===== config.mk =====
export PLATFORM = ihp-sg13g2
export DESIGN_NAME = step_debounce
export DESIGN_NICKNAME = d
export VERILOG_FILES = /design/src/rtl/step_debounce_pkg.sv /design/src/rtl/sync_2ff.sv /design/src/rtl/step_debounce.sv
export SDC_FILE = /design/constraint.sdc
export NUM_CORES = 1
export LEC_CHECK = 0
export BUFFER_PORTS_ARGS = -buffer_cell sg13g2_buf_4
export CAP_MARGIN = 20
export CORE_MARGIN = 20
export CORE_UTILIZATION = 30
export DETAILED_ROUTE_END_ITERATION = 8
export GPL_TIMING_DRIVEN = 0
export PLACE_DENSITY = 0.55
export SETUP_SLACK_MARGIN = 0.4
export SLEW_MARGIN = 20
export SYNTH_ARGS = -nofsm -noshare
export SYNTH_HDL_FRONTEND = slang
export SYNTH_SLANG_ARGS = --single-unit

===== constraint.sdc =====
create_clock -name clock -period 1.3 [get_ports clock]
set_clock_uncertainty 0.15 [all_clocks]
set_input_delay 0.13 -clock clock [delete_from_list [all_inputs] [get_ports clock]]
set_output_delay 0.13 -clock clock [all_outputs]
set_load 0.02 [all_outputs]

===== src/rtl/step_debounce_pkg.sv =====
// Shared definitions for the step-button debouncer: FSM encoding and sample counter width.
package step_debounce_pkg;

    localparam logic [1:0] IDLE         = 2'd0;
    localparam logic [1:0] PRESS_WAIT   = 2'd1;
    localparam logic [1:0] HELD         = 2'd2;
    localparam logic [1:0] RELEASE_WAIT = 2'd3;

    localparam int SAMPLE_CNT_W = 8;

    function automatic logic is_qualifying(input logic [1:0] st);
        return (st == PRESS_WAIT) || (st == RELEASE_WAIT);
    endfunction

endpackage


===== src/rtl/sync_2ff.sv =====
// Two-flop synchronizer for asynchronous board inputs; clears to 0 on reset.
module sync_2ff (
    input  logic clock,
    input  logic reset,
    input  logic d,
    output logic q
);

    logic meta;

    always_ff @(posedge clock or posedge reset) begin
        if (reset) begin
            meta <= 1'b0;
            q    <= 1'b0;
        end else begin
            meta <= d;
            q    <= meta;
        end
    end

endmodule


===== src/rtl/step_debounce.sv =====
// Push-button debouncer producing one step pulse per clean press, sampled on the slow tick.
// Optional auto-repeat while held is built when STEP_DEBOUNCE_REPEAT_EN is defined.
//
// state        | meaning
// IDLE         | button released and stable
// PRESS_WAIT   | high samples being qualified
// HELD         | press accepted, button stable high
// RELEASE_WAIT | low samples being qualified
module step_debounce
    import step_debounce_pkg::*;
#(
    parameter int STABLE_SAMPLES = 4,
    parameter int CNT_W          = 8,
    parameter int REPEAT_DELAY   = 500,
    parameter int REPEAT_PERIOD  = 100
) (
    input  logic             clock,
    input  logic             reset,
    input  logic             tick,
    input  logic             btn_raw,
    output logic             step_pulse,
    output logic             btn_level,
    output logic [CNT_W-1:0] press_count,
    output logic             busy
);

    localparam logic [SAMPLE_CNT_W-1:0] STABLE_LIM = SAMPLE_CNT_W'(STABLE_SAMPLES);
    localparam logic [SAMPLE_CNT_W-1:0] CNT_ONE    = SAMPLE_CNT_W'(1);

    logic                    btn_s;
    logic [1:0]              state, state_nxt;
    logic [SAMPLE_CNT_W-1:0] sample_cnt, cnt_nxt, cnt_inc;
    logic                    accept;
    logic                    release_done;
    logic                    repeat_fire;

    sync_2ff u_sync (
        .clock (clock),
        .reset (reset),
        .d     (btn_raw),
        .q     (btn_s)
    );

    assign cnt_inc = (sample_cnt == '1) ? sample_cnt : sample_cnt + CNT_ONE;
    assign busy    = is_qualifying(state);

    always_comb begin
        state_nxt    = state;
        cnt_nxt      = sample_cnt;
        accept       = 1'b0;
        release_done = 1'b0;
        if (tick) begin
            case (state)
                IDLE: begin
                    if (btn_s) begin
                        if (STABLE_LIM <= CNT_ONE) begin
                            state_nxt = HELD;
                            cnt_nxt   = '0;
                            accept    = 1'b1;
                        end else begin
                            state_nxt = PRESS_WAIT;
                            cnt_nxt   = CNT_ONE;
                        end
                    end
                end
                PRESS_WAIT: begin
                    if (!btn_s) begin
                        state_nxt = IDLE;
                        cnt_nxt   = '0;
                    end else if (cnt_inc >= STABLE_LIM) begin
                        state_nxt = HELD;
                        cnt_nxt   = '0;
                        accept    = 1'b1;
                    end else begin
                        cnt_nxt = cnt_inc;
                    end
                end
                HELD: begin
                    if (!btn_s) begin
                        if (STABLE_LIM <= CNT_ONE) begin
                            state_nxt    = IDLE;
                            cnt_nxt      = '0;
                            release_done = 1'b1;
                        end else begin
                            state_nxt = RELEASE_WAIT;
                            cnt_nxt   = CNT_ONE;
                        end
                    end
                end
                RELEASE_WAIT: begin
                    if (btn_s) begin
                        state_nxt = HELD;
                        cnt_nxt   = '0;
                    end else if (cnt_inc >= STABLE_LIM) begin
                        state_nxt    = IDLE;
                        cnt_nxt      = '0;
                        release_done = 1'b1;
                    end else begin
                        cnt_nxt = cnt_inc;
                    end
                end
                default: begin
                    state_nxt = IDLE;
                    cnt_nxt   = '0;
                end
            endcase
        end
    end

`ifdef STEP_DEBOUNCE_REPEAT_EN
    localparam int RPT_W = 16;

    logic [RPT_W-1:0] rpt_cnt, rpt_cnt_nxt, rpt_inc, rpt_target;
    logic             rpt_periodic, rpt_periodic_nxt;

    // First repeat waits REPEAT_DELAY held ticks, later ones REPEAT_PERIOD.
    assign rpt_inc    = rpt_cnt + RPT_W'(1);
    assign rpt_target = rpt_periodic ? RPT_W'(REPEAT_PERIOD) : RPT_W'(REPEAT_DELAY);

    always_comb begin
        rpt_cnt_nxt      = rpt_cnt;
        rpt_periodic_nxt = rpt_periodic;
        repeat_fire      = 1'b0;
        if ((state != HELD) || (state_nxt != HELD)) begin
            rpt_cnt_nxt      = '0;
            rpt_periodic_nxt = 1'b0;
        end else if (tick && btn_s) begin
            if (rpt_inc == rpt_target) begin
                repeat_fire      = 1'b1;
                rpt_cnt_nxt      = '0;
                rpt_periodic_nxt = 1'b1;
            end else begin
                rpt_cnt_nxt = rpt_inc;
            end
        end
    end

    always_ff @(posedge clock or posedge reset) begin
        if (reset) begin
            rpt_cnt      <= '0;
            rpt_periodic <= 1'b0;
        end else begin
            rpt_cnt      <= rpt_cnt_nxt;
            rpt_periodic <= rpt_periodic_nxt;
        end
    end
`else
    logic unused_rpt_cfg;

    assign unused_rpt_cfg = ^{32'(REPEAT_DELAY), 32'(REPEAT_PERIOD)};
    assign repeat_fire    = 1'b0;
`endif

    always_ff @(posedge clock or posedge reset) begin
        if (reset) begin
            state       <= IDLE;
            sample_cnt  <= '0;
            step_pulse  <= 1'b0;
            btn_level   <= 1'b0;
            press_count <= '0;
        end else begin
            state      <= state_nxt;
            sample_cnt <= cnt_nxt;
            step_pulse <= accept | repeat_fire;
            if (accept || repeat_fire) begin
                press_count <= press_count + CNT_W'(1);
            end
            if (accept) begin
                btn_level <= 1'b1;
            end else if (release_done) begin
                btn_level <= 1'b0;
            end
        end
    end

endmodule

==> run_results.csv, run 1 <==
group,metric,value,unit
run_status,status,"finished clean",
detailed_routing,firstDrtPassIters,4,
detailed_routing,post_drt_wl_per_cell,21.0,um
synthesis,synth_top_area_cell,"dfrbpq_1",
worst_setup_path,arrival,1.04,ns
placed_design,dp.cells,76,
synthesis,synth_fp_nets,64,
sta,setup_slack,0.177,ns
floorplanning,die_x,104,um
grt,grt_use_metal4,0,
grt,busiest_layer,"Metal2",
cells_and_area,regArea,797,sq um
floorplanning,fp-row-count,16,
sta,setup_viol,0,
cells_and_area,area_delta_synth_final,47.1,%
power,vdd.ir_drop.worst,7.19,mV
cells_and_area,instances_no_fill,109,
cells_and_area,final_cell_area,1820,sq um
synthesis,syn_area,1240,sq um
grt,grt_max_degree,9,
sta,maxSlewViolCount,0,
worst_setup_path,startpoint_type,"flop",
clock_network,path_clk_slew,0.06,ns
detailed_routing,routed_wl,2290,um
detailed_routing,drt.antenna.violating_nets,0,
power,totalPowerFinal,0.00133,W
synthesis,ys_top_cells_by_area,"dfrbpq_1 63%, xor2_1 5.9%, xnor2_1 4.7%",
placed_design,preCtsSetupSlack,0.120,ns
grt,use_metal3,0.0558,
synthesis,ys_top_cells_by_count,"16 x dfrbpq_1, 6 x inv_1, 6 x nand3_1, 5 x xor2_1",
cells_and_area,final_nets,112,
placed_design,port_buffers,14,
clock_network,cts_max_level,2,
clock_network,cts_tree,"built",
synthesis,yosysWarnings,1,
grt,gr-usage-metal2,0.0842,
synthesis,synth_top_cell_area_share,0.633,
placed_design,place_area,1460,sq um
worst_setup_path,worstSetupPathType,"reg2reg",
sta,fin_crit_sh,0.864,
floorplanning,coreArea,3860,sq um
synthesis,avgSynthCellArea,20.6,sq um
detailed_routing,vias,568,
grt,antenna_found_initial,0,
clock_network,cts_buffers,5,
detailed_routing,first_iter_violations,16,
sta,fmax,890,MHz
power,powerDensity,730,nW/um^2
detailed_routing,drc,0,
floorplanning,die-area,10900,sq um
synthesis,synthCells,60,
cells_and_area,multiInputGateArea,443,sq um
clock_network,ctsRootBufferMaster,"buf_2",
synthesis,yosys.cell_count.top_type,"dfrbpq_1",
clock_network,clockBufferDepth,2,
synthesis,ys_types,18,
worst_setup_path,cp_max_fo,2,
sta,drv_fanout,0,
worst_setup_path,cp.required,1.22,ns
sta,rsz0062_at_grt,"true",
synthesis,ys.flop_type,"dfrbpq_1",
sta,tightest_slew,0.228,ns
clock_network,clk_latency,0.19,ns
floorplanning,start_util,0.320,
grt,overflow,0,
synthesis,synth-seq-area-share,0.633,
placed_design,place_congestion,0.484,
floorplanning,io_pins,15,
floorplanning,taps,0,
synthesis,synth_seq_cells,16,
power,power_leakage,142,nW
grt,grt_usage,0.0341,
cells_and_area,drive_gt1_frac,0.349,
detailed_routing,via_per_inst,5.21,
cells_and_area,fillers,216,
sta,finalCriticalPeriod,1.12,ns
worst_setup_path,end_kind,"flop",
grt,grt_pass1_vias,598,
sta,hold_violations,0,
worst_hold_path,hp-class,"in2reg",
sta,slew_headroom,0.909,
cells_and_area,antennaDiodeCount,0,
placed_design,hpwlAfterDp,1480,um
sta,setup-tns-final,0,ns
grt,grt_pass1_wl,3800,um
floorplanning,die_h,104,um
clock_network,clock_sinks,16,
run,max-cap-violations,0,
[final cells by class]
cell class,instances,share of cell area
Clock buffer,8,0.0369
Inverter,6,0.0179
Multi-Input combinational cell,38,0.243
Sequential cell,16,0.438
Timing Repair Buffer,41,0.264
[per-layer routing]
layer	vias to the layer above	wire length, um
Metal3	6	1110
Metal1	311	-
Metal2	251	1150
Metal5	-	0
Metal4	0	33
[final timing paths]
path	end	start	slack (ns)	depth (start not counted)
setup / recovery	btn_level	state[0]	0.18	7
hold / removal	sample_cnt[1]	tick	0.03	4
setup reg to reg	btn_level	state[0]	0.18	7
hold reg to reg	u_sync.q	u_sync.meta	0.05	0
max in group asynchronous	press_count[6]	reset	0.47	4
min in group asynchronous	sample_cnt[0]	reset	0.23	3
[flip-flops by register name (all words and copies together) (netlist names)]
signal,cells
u_sync.meta,1
u_sync.q,1
state,2
press_count,8
step_pulse,1
sample_cnt,2
btn_level,1
[per-stage QoR]
| step | hold WS (ns) | util |
|---|---|---|
| 6_report | 0.0284 | 0.471 |
| 5_1_grt | 0.0301 | 0.471 |
| 4_1_cts | 0.00631 | 0.458 |
| 3_5_place_dp | 0.0382 | 0.378 |
| 3_3_place_gp | 0.0358 | 0.375 |
| 2_1_floorplan | 0.0122 | - |
[cell usage in the layout (no fill, tap or decap), drive strengths merged]
master,synthesis,layout
xnor2,4,4
and4,1,1
o21ai,4,4
nor2b,2,2
nor2,2,2
buf,0,46
nor4,1,1
mux2,1,1
nor3,2,2
inv,6,6
dlygate4sd3,0,3
nand4,2,2
dfrbpq,16,16
a21oi,1,1
a22oi,1,1
xor2,5,5
nand2,5,5
nand3b,1,1
nand3,6,6
[logic make-up after synthesis]
kind of cell	after synthesis	share of synthesized area
AND/OR/NAND/NOR	22	0.174
flip-flops	16	0.633
XOR/XNOR	9	0.106
AO/OA/AOI/OAI	6	0.0454
buffers and inverters	6	0.0264
multiplexers	1	0.0147
[critical path, cell delays in order, from the launching register on]
cell and delay, ns:
dfrbpq_2 0.20, nand4_1 0.18, buf_1 0.12, buf_1 0.07
buf_1 0.06, buf_1 0.06, o21ai_1 0.09, a22oi_1 0.07
[power breakdown]
| group | total, W | switching (W) | internal (W) |
|---|---|---|---|
| Sequential | 0.000798 | 0.0000290 | 0.000768 |
| Combinational | 0.000313 | 0.000137 | 0.000176 |
| Clock | 0.000217 | 0.000115 | 0.000102 |
| Total | 0.00133 | 0.000282 | 0.00105 |
[what timing repair did]
action	CTS	global route
hold buffers	2	1
setup buffers	20	2
hold endpoints to repair	3	1
endpoints found under the setup margin	14	17
gates resized for setup	14	5
pin swaps	12	7
Power figures use the tool's default switching activity.
==> run 2: changes to the inputs <==
--- a/config.mk
+++ b/config.mk
@@ -9,6 +9,7 @@
 export CAP_MARGIN = 20
 export CORE_MARGIN = 20
 export CORE_UTILIZATION = 30
+export CTS_BUF_LIST = sg13g2_buf_8 sg13g2_buf_16
 export DETAILED_ROUTE_END_ITERATION = 8
 export GPL_TIMING_DRIVEN = 0
 export PLACE_DENSITY = 0.55
==> run_results.csv, run 2 (same netlist as run 1, synthesis figures left out) <==
group,metric,value,unit
clock_network,ctsRootBufferMaster,"buf_8",
clock_network,clk_latency,0.14,ns
worst_setup_path,worstSetupPathType,"reg2reg",
grt,grt_pass1_vias,620,
cells_and_area,reg_top3,"press_count: 8 flops, sample_cnt: 2 flops, state: 2 flops",
power,vdd.ir_drop.worst,6.84,mV
worst_setup_path,r2r_slack,0.18,ns
detailed_routing,metal3_length,1130,um
sta,setup_viol,0,
sta,fmax,890,MHz
power,power_leakage,137,nW
cells_and_area,drive_gt1_frac,0.387,
run,max-cap-violations,0,
clock_network,cts_buffers,5,
cells_and_area,multiInputGateArea,446,sq um
sta,hold_violations,0,
grt,antenna_found_initial,0,
sta,tightest_slew,0.217,ns
detailed_routing,wirelength_metal2,1310,um
cells_and_area,regArea,797,sq um
placed_design,preCtsSetupSlack,0.120,ns
clock_network,cts_tree,"built",
detailed_routing,via_per_inst,5.43,
worst_setup_path,cp.required,1.17,ns
floorplanning,io_pins,15,
worst_setup_path,cp_top_family,"simple AND/OR/NAND/NOR gates",
power,powerDensity,835,nW/um^2
floorplanning,taps,0,
worst_hold_path,min_path_cells,2,
sta,maxSlewViolCount,0,
sta,setup-tns-final,0,ns
worst_setup_path,end_kind,"flop",
floorplanning,start_util,0.320,
worst_setup_path,cpMostUsedCell,"buf_1",
power,totalPowerFinal,0.00159,W
grt,grt_pass1_wl,4040,um
floorplanning,die_h,104,um
placed_design,place_area,1460,sq um
floorplanning,coreArea,3860,sq um
worst_hold_path,holdPathEnd,"state[0]",
cells_and_area,antennaDiodeCount,0,
detailed_routing,first_iter_violations,16,
worst_hold_path,hp-class,"in2reg",
worst_setup_path,critical_path_buf_inv_count,2,
cells_and_area,fillers,222,
cells_and_area,final_nets,114,
cells_and_area,final_cell_area,1900,sq um
grt,grt_usage,0.0365,
floorplanning,die_x,104,um
cells_and_area,layout_common_cells,"18 x buf_1, 13 x buf_4, 9 x inv_1, 9 x dfrbpq_1, 9 x buf_8",
cells_and_area,area_delta_synth_final,53.8,%
worst_setup_path,slowest_delay,0.21,ns
worst_hold_path,hp-start,"tick",
sta,drv_fanout,0,
worst_setup_path,crit_chain,"nand4_1, nor4_2, buf_1, buf_1, xor2_1",
placed_design,place_congestion,0.484,
sta,setup_slack,0.177,ns
sta,fin_crit_sh,0.864,
detailed_routing,vias,603,
cells_and_area,regMostFlops,"press_count",
worst_setup_path,r2r-start,"sample_cnt[0]",
grt,overflow,0,
cells_and_area,instances_no_fill,111,
floorplanning,die-area,10900,sq um
detailed_routing,drt.antenna.violating_nets,0,
detailed_routing,wl_metal4,40,um
placed_design,dp.cells,76,
sta,finalCriticalPeriod,1.12,ns
clock_network,cts_max_level,2,
clock_network,clockBufferDepth,2,
detailed_routing,drc,0,
sta,slew_headroom,0.914,
worst_setup_path,r2r-end,"press_count[5]",
cells_and_area,final_common_cell,"buf_1",
worst_setup_path,cpMaxStageDelayCell,"nor4_2",
cells_and_area,largest_register_ffs,8,
worst_setup_path,cp_max_fo,3,
clock_network,path_clk_slew,0.02,ns
run_status,status,"finished clean",
clock_network,clock_sinks,16,
grt,grt_max_degree,9,
detailed_routing,routed_wl,2480,um
placed_design,hpwlAfterDp,1480,um
placed_design,port_buffers,14,
sta,rsz0062_at_grt,"true",
worst_setup_path,reg2regPathDepth,5,
detailed_routing,firstDrtPassIters,4,
worst_setup_path,arrival,0.99,ns
floorplanning,fp-row-count,16,
worst_setup_path,startpoint_type,"flop",
detailed_routing,post_drt_wl_per_cell,22.3,um
## run 2: cell count changes in the layout (fill, tap and decap cells not counted), moves of 2 or more
cell / change
buf_1: -3
inv_1: +3
dlygate4sd3_1: -2
buf_8: +6
## run 2: power by group
group,internal [W],switching [W]
logic,0.000200,0.000154
registers,0.000774,0.0000282
clock network,0.000289,0.000144
total,0.00126,0.000326
## run 2: worst max-delay path by stage
stage	slack (ns)	startpoint	endpoint	cells after the start
detailed placement	0.12	sample_cnt[0]	press_count[7]	4
floorplan	0.21	state[0]	press_count[7]	4
CTS	0.21	state[0]	press_count[7]	4
finish	0.18	sample_cnt[0]	press_count[5]	5
global route	0.12	sample_cnt[0]	press_count[5]	5
global placement	0.14	sample_cnt[0]	press_count[7]	4
## run 2: cell type report
class,count,share of cell area
Clock inverter,3,0.00858
Inverter,6,0.0172
Multi-Input combinational cell,38,0.235
Sequential cell,16,0.418
Clock buffer,5,0.0620
Timing Repair Buffer,43,0.259
## run 2: per-layer routing
| layer | up-vias | share of wire | GRT usage |
|---|---|---|---|
| Metal1 | 322 | - | - |
| Metal2 | 271 | 0.53 | 0.0956 |
| Metal3 | 10 | 0.46 | 0.0558 |
| Metal4 | 0 | 0.016 | 0 |
| Metal5 | - | 0 | 0 |
## run 2: worst reg2reg max path, stage delays in order, from the launching register on
cell and delay, ns:
dfrbpq_2 0.18, nand4_1 0.18, nor4_2 0.21, buf_1 0.11, buf_1 0.07, xor2_1 0.09
## run 2: what timing repair did
item | in CTS | in global routing
pin swaps | 10 | 5
setup endpoints to repair | 21 | 15
setup buffers | 23 | 3
resized for setup | 15 | 9
hold endpoints to repair | 1 | 0
hold buffers | 1 | 0
## run 2: per-stage QoR
step	utilization	hold WS [ns]
finish	0.493	0.0245
floorplan	-	0.0122
global route	0.493	0.0258
global placement	0.375	0.0358
CTS	0.477	0.0236
detailed placement	0.378	0.0382
==> run 3: changes to the inputs <==
==> constraint.sdc (replaced) <==
create_clock -name clock -period 1.1 [get_ports clock]
set_clock_uncertainty 0.15 [all_clocks]
set_input_delay 0.11 -clock clock [delete_from_list [all_inputs] [get_ports clock]]
set_output_delay 0.11 -clock clock [all_outputs]
set_load 0.02 [all_outputs]
==> run_results.csv, run 3 (same netlist as run 1, synthesis figures left out) <==
group,metric,value,unit
run_status,status,"finished, violations left",
run_status,violations,"negative setup slack",
detailed_routing,firstDrtPassIters,3,
sta,slew_headroom,0.906,
grt,grt_max_degree,9,
power,totalPowerFinal,0.00196,W
cells_and_area,reg_top3,"press_count: 8 flops, sample_cnt: 2 flops, state: 2 flops",
placed_design,place_area,1470,sq um
detailed_routing,metal3_length,956,um
placed_design,port_buffers,14,
worst_setup_path,cp-endpoint,"btn_level",
power,p_sw,0.000399,W
sta,rsz0062_at_grt,"true",
placed_design,hpwlAfterDp,1400,um
cells_and_area,area_delta_synth_final,67.2,%
clock_network,cts_tree,"built",
floorplanning,coreArea,3860,sq um
power,power.internal,0.00156,W
clock_network,path_clk_slew,0.03,ns
cells_and_area,final_cell_area,2070,sq um
worst_setup_path,crit_path_start,"sample_cnt[1]",
power,power_frac_comb,0.250,
worst_setup_path,cp.required,0.96,ns
power,switching_share,0.203,
cells_and_area,final_util,0.536,
worst_setup_path,cp_max_fo,2,
grt,grt_pass1_wl,3740,um
floorplanning,die_x,104,um
clock_network,clockBufferDepth,2,
power,p_seq_frac,0.491,
detailed_routing,topRoutingLayerUsed,"Metal4",
cells_and_area,fillers,220,
floorplanning,die-area,10900,sq um
power,power_leakage,130,nW
sta,setup-tns-final,-0.0221,ns
worst_setup_path,r2r-end,"btn_level",
detailed_routing,wirelength_metal2,1460,um
sta,setup_slack,-0.0143,ns
detailed_routing,wl_metal4,24,um
detailed_routing,first_iter_violations,26,
cells_and_area,layout_common_cells,"25 x buf_1, 17 x buf_8, 14 x dfrbpq_2",
detailed_routing,vias,560,
grt,antenna_found_initial,0,
grt,grt_usage,0.0336,
worst_setup_path,end_kind,"flop",
cells_and_area,drive_gt1_frac,0.427,
cells_and_area,final_nets,120,
floorplanning,fp-row-count,16,
cells_and_area,regMostFlops,"press_count",
worst_hold_path,hp-class,"in2reg",
clock_network,clk_latency,0.14,ns
cells_and_area,antennaDiodeCount,0,
grt,overflow,0,
floorplanning,start_util,0.320,
sta,tightest_slew,0.236,ns
worst_setup_path,r2r-start,"sample_cnt[1]",
sta,drv_fanout,0,
power,clkPwrFrac,0.258,
floorplanning,taps,0,
detailed_routing,drc,0,
placed_design,place_congestion,0.483,
sta,setup_viol,2,
clock_network,cts_max_level,2,
run,max-cap-violations,0,
clock_network,ctsRootBufferMaster,"buf_8",
detailed_routing,drt.antenna.violating_nets,0,
cells_and_area,instances_no_fill,117,
floorplanning,io_pins,15,
cells_and_area,largest_register_ffs,8,
sta,finalCriticalPeriod,1.11,ns
power,powerDensity,948,nW/um^2
detailed_routing,post_drt_wl_per_cell,20.8,um
detailed_routing,routed_wl,2440,um
sta,fmax,897,MHz
worst_setup_path,arrival,0.98,ns
clock_network,cts_buffers,5,
worst_setup_path,r2r_slack,-0.01,ns
sta,maxSlewViolCount,0,
worst_setup_path,startpoint_type,"flop",
cells_and_area,final_common_cell,"buf_1",
sta,hold_violations,0,
worst_setup_path,worstSetupPathType,"reg2reg",
sta,fin_crit_sh,1.01,
floorplanning,die_h,104,um
clock_network,clock_sinks,16,
worst_setup_path,reg2regPathDepth,7,
placed_design,dp.cells,76,
detailed_routing,via_per_inst,4.79,
grt,grt_pass1_vias,586,
power,vdd.ir_drop.worst,11.8,mV
## run 3: changes by cell type in the layout (fill, tap and decap cells not counted), sizes merged
cell  previous run  this run
buf             47        53
## run 3: layout make-up
cell class	count	area [sq um]	share of cell area
flip-flops and latches	16	809	0.391
repair buffers	49	644	0.311
multi-input cells	38	446	0.216
clock buffers	5	118	0.0570
inverters	6	34.5	0.0167
clock inverters	3	16.3	0.00789
## run 3: worst min path at each step
stage,start,end,slack (ns),cells past startpoint
finish,tick,state[0],0.004,2
detailed placement,u_sync.meta,u_sync.q,0.04,0
floorplan,btn_raw,u_sync.meta,-0.008,0
global placement,u_sync.meta,u_sync.q,0.03,0
CTS,tick,state[0],-0.001,2
global route,tick,state[0],0.02,2
## run 3: repair_timing
item                                   4_1_cts  5_1_grt
hold buffers                                 1        0
setup buffers                               18       14
gates resized for setup                     24       14
endpoints found under the hold margin        2        0
setup endpoints to repair                   24       23
pin swaps                                   11        8
## run 3: power by group through the flow
stage / registers, W / logic, W / clock network, W
global placement: 0.000988 / 0.000184 / 0
detailed placement: 0.000993 / 0.000189 / 0
finish: 0.000963 / 0.000491 / 0.000507
CTS: 0.000964 / 0.000326 / 0.000515
global route: 0.000972 / 0.000533 / 0.000538
floorplan: 0.000991 / 0.0000999 / 0
## run 3: through the flow
stage                     worst slack, ns  hold WS [ns]
final                             -0.0143       0.00378
after global routing               -0.106        0.0192
after CTS                          0.0206      -0.00106
after detailed placement          -0.0765        0.0405
after global placement            -0.0695        0.0348
after floorplan                   0.00955      -0.00777
## run 3: critical path, stage by stage (launching register included)
cell,delay (ns)
dfrbpq_2,0.18
nand4_1,0.18
buf_1,0.11
buf_1,0.06
buf_1,0.06
buf_1,0.06
o21ai_1,0.11
a22oi_1,0.08
## run 3: layer usage
metal | global-route usage | up-vias
Metal2 | 0.0893 | 226
Metal4 | 0 | 0
Metal1 | - | 330
Metal3 | 0.0505 | 4
Metal5 | 0 | -
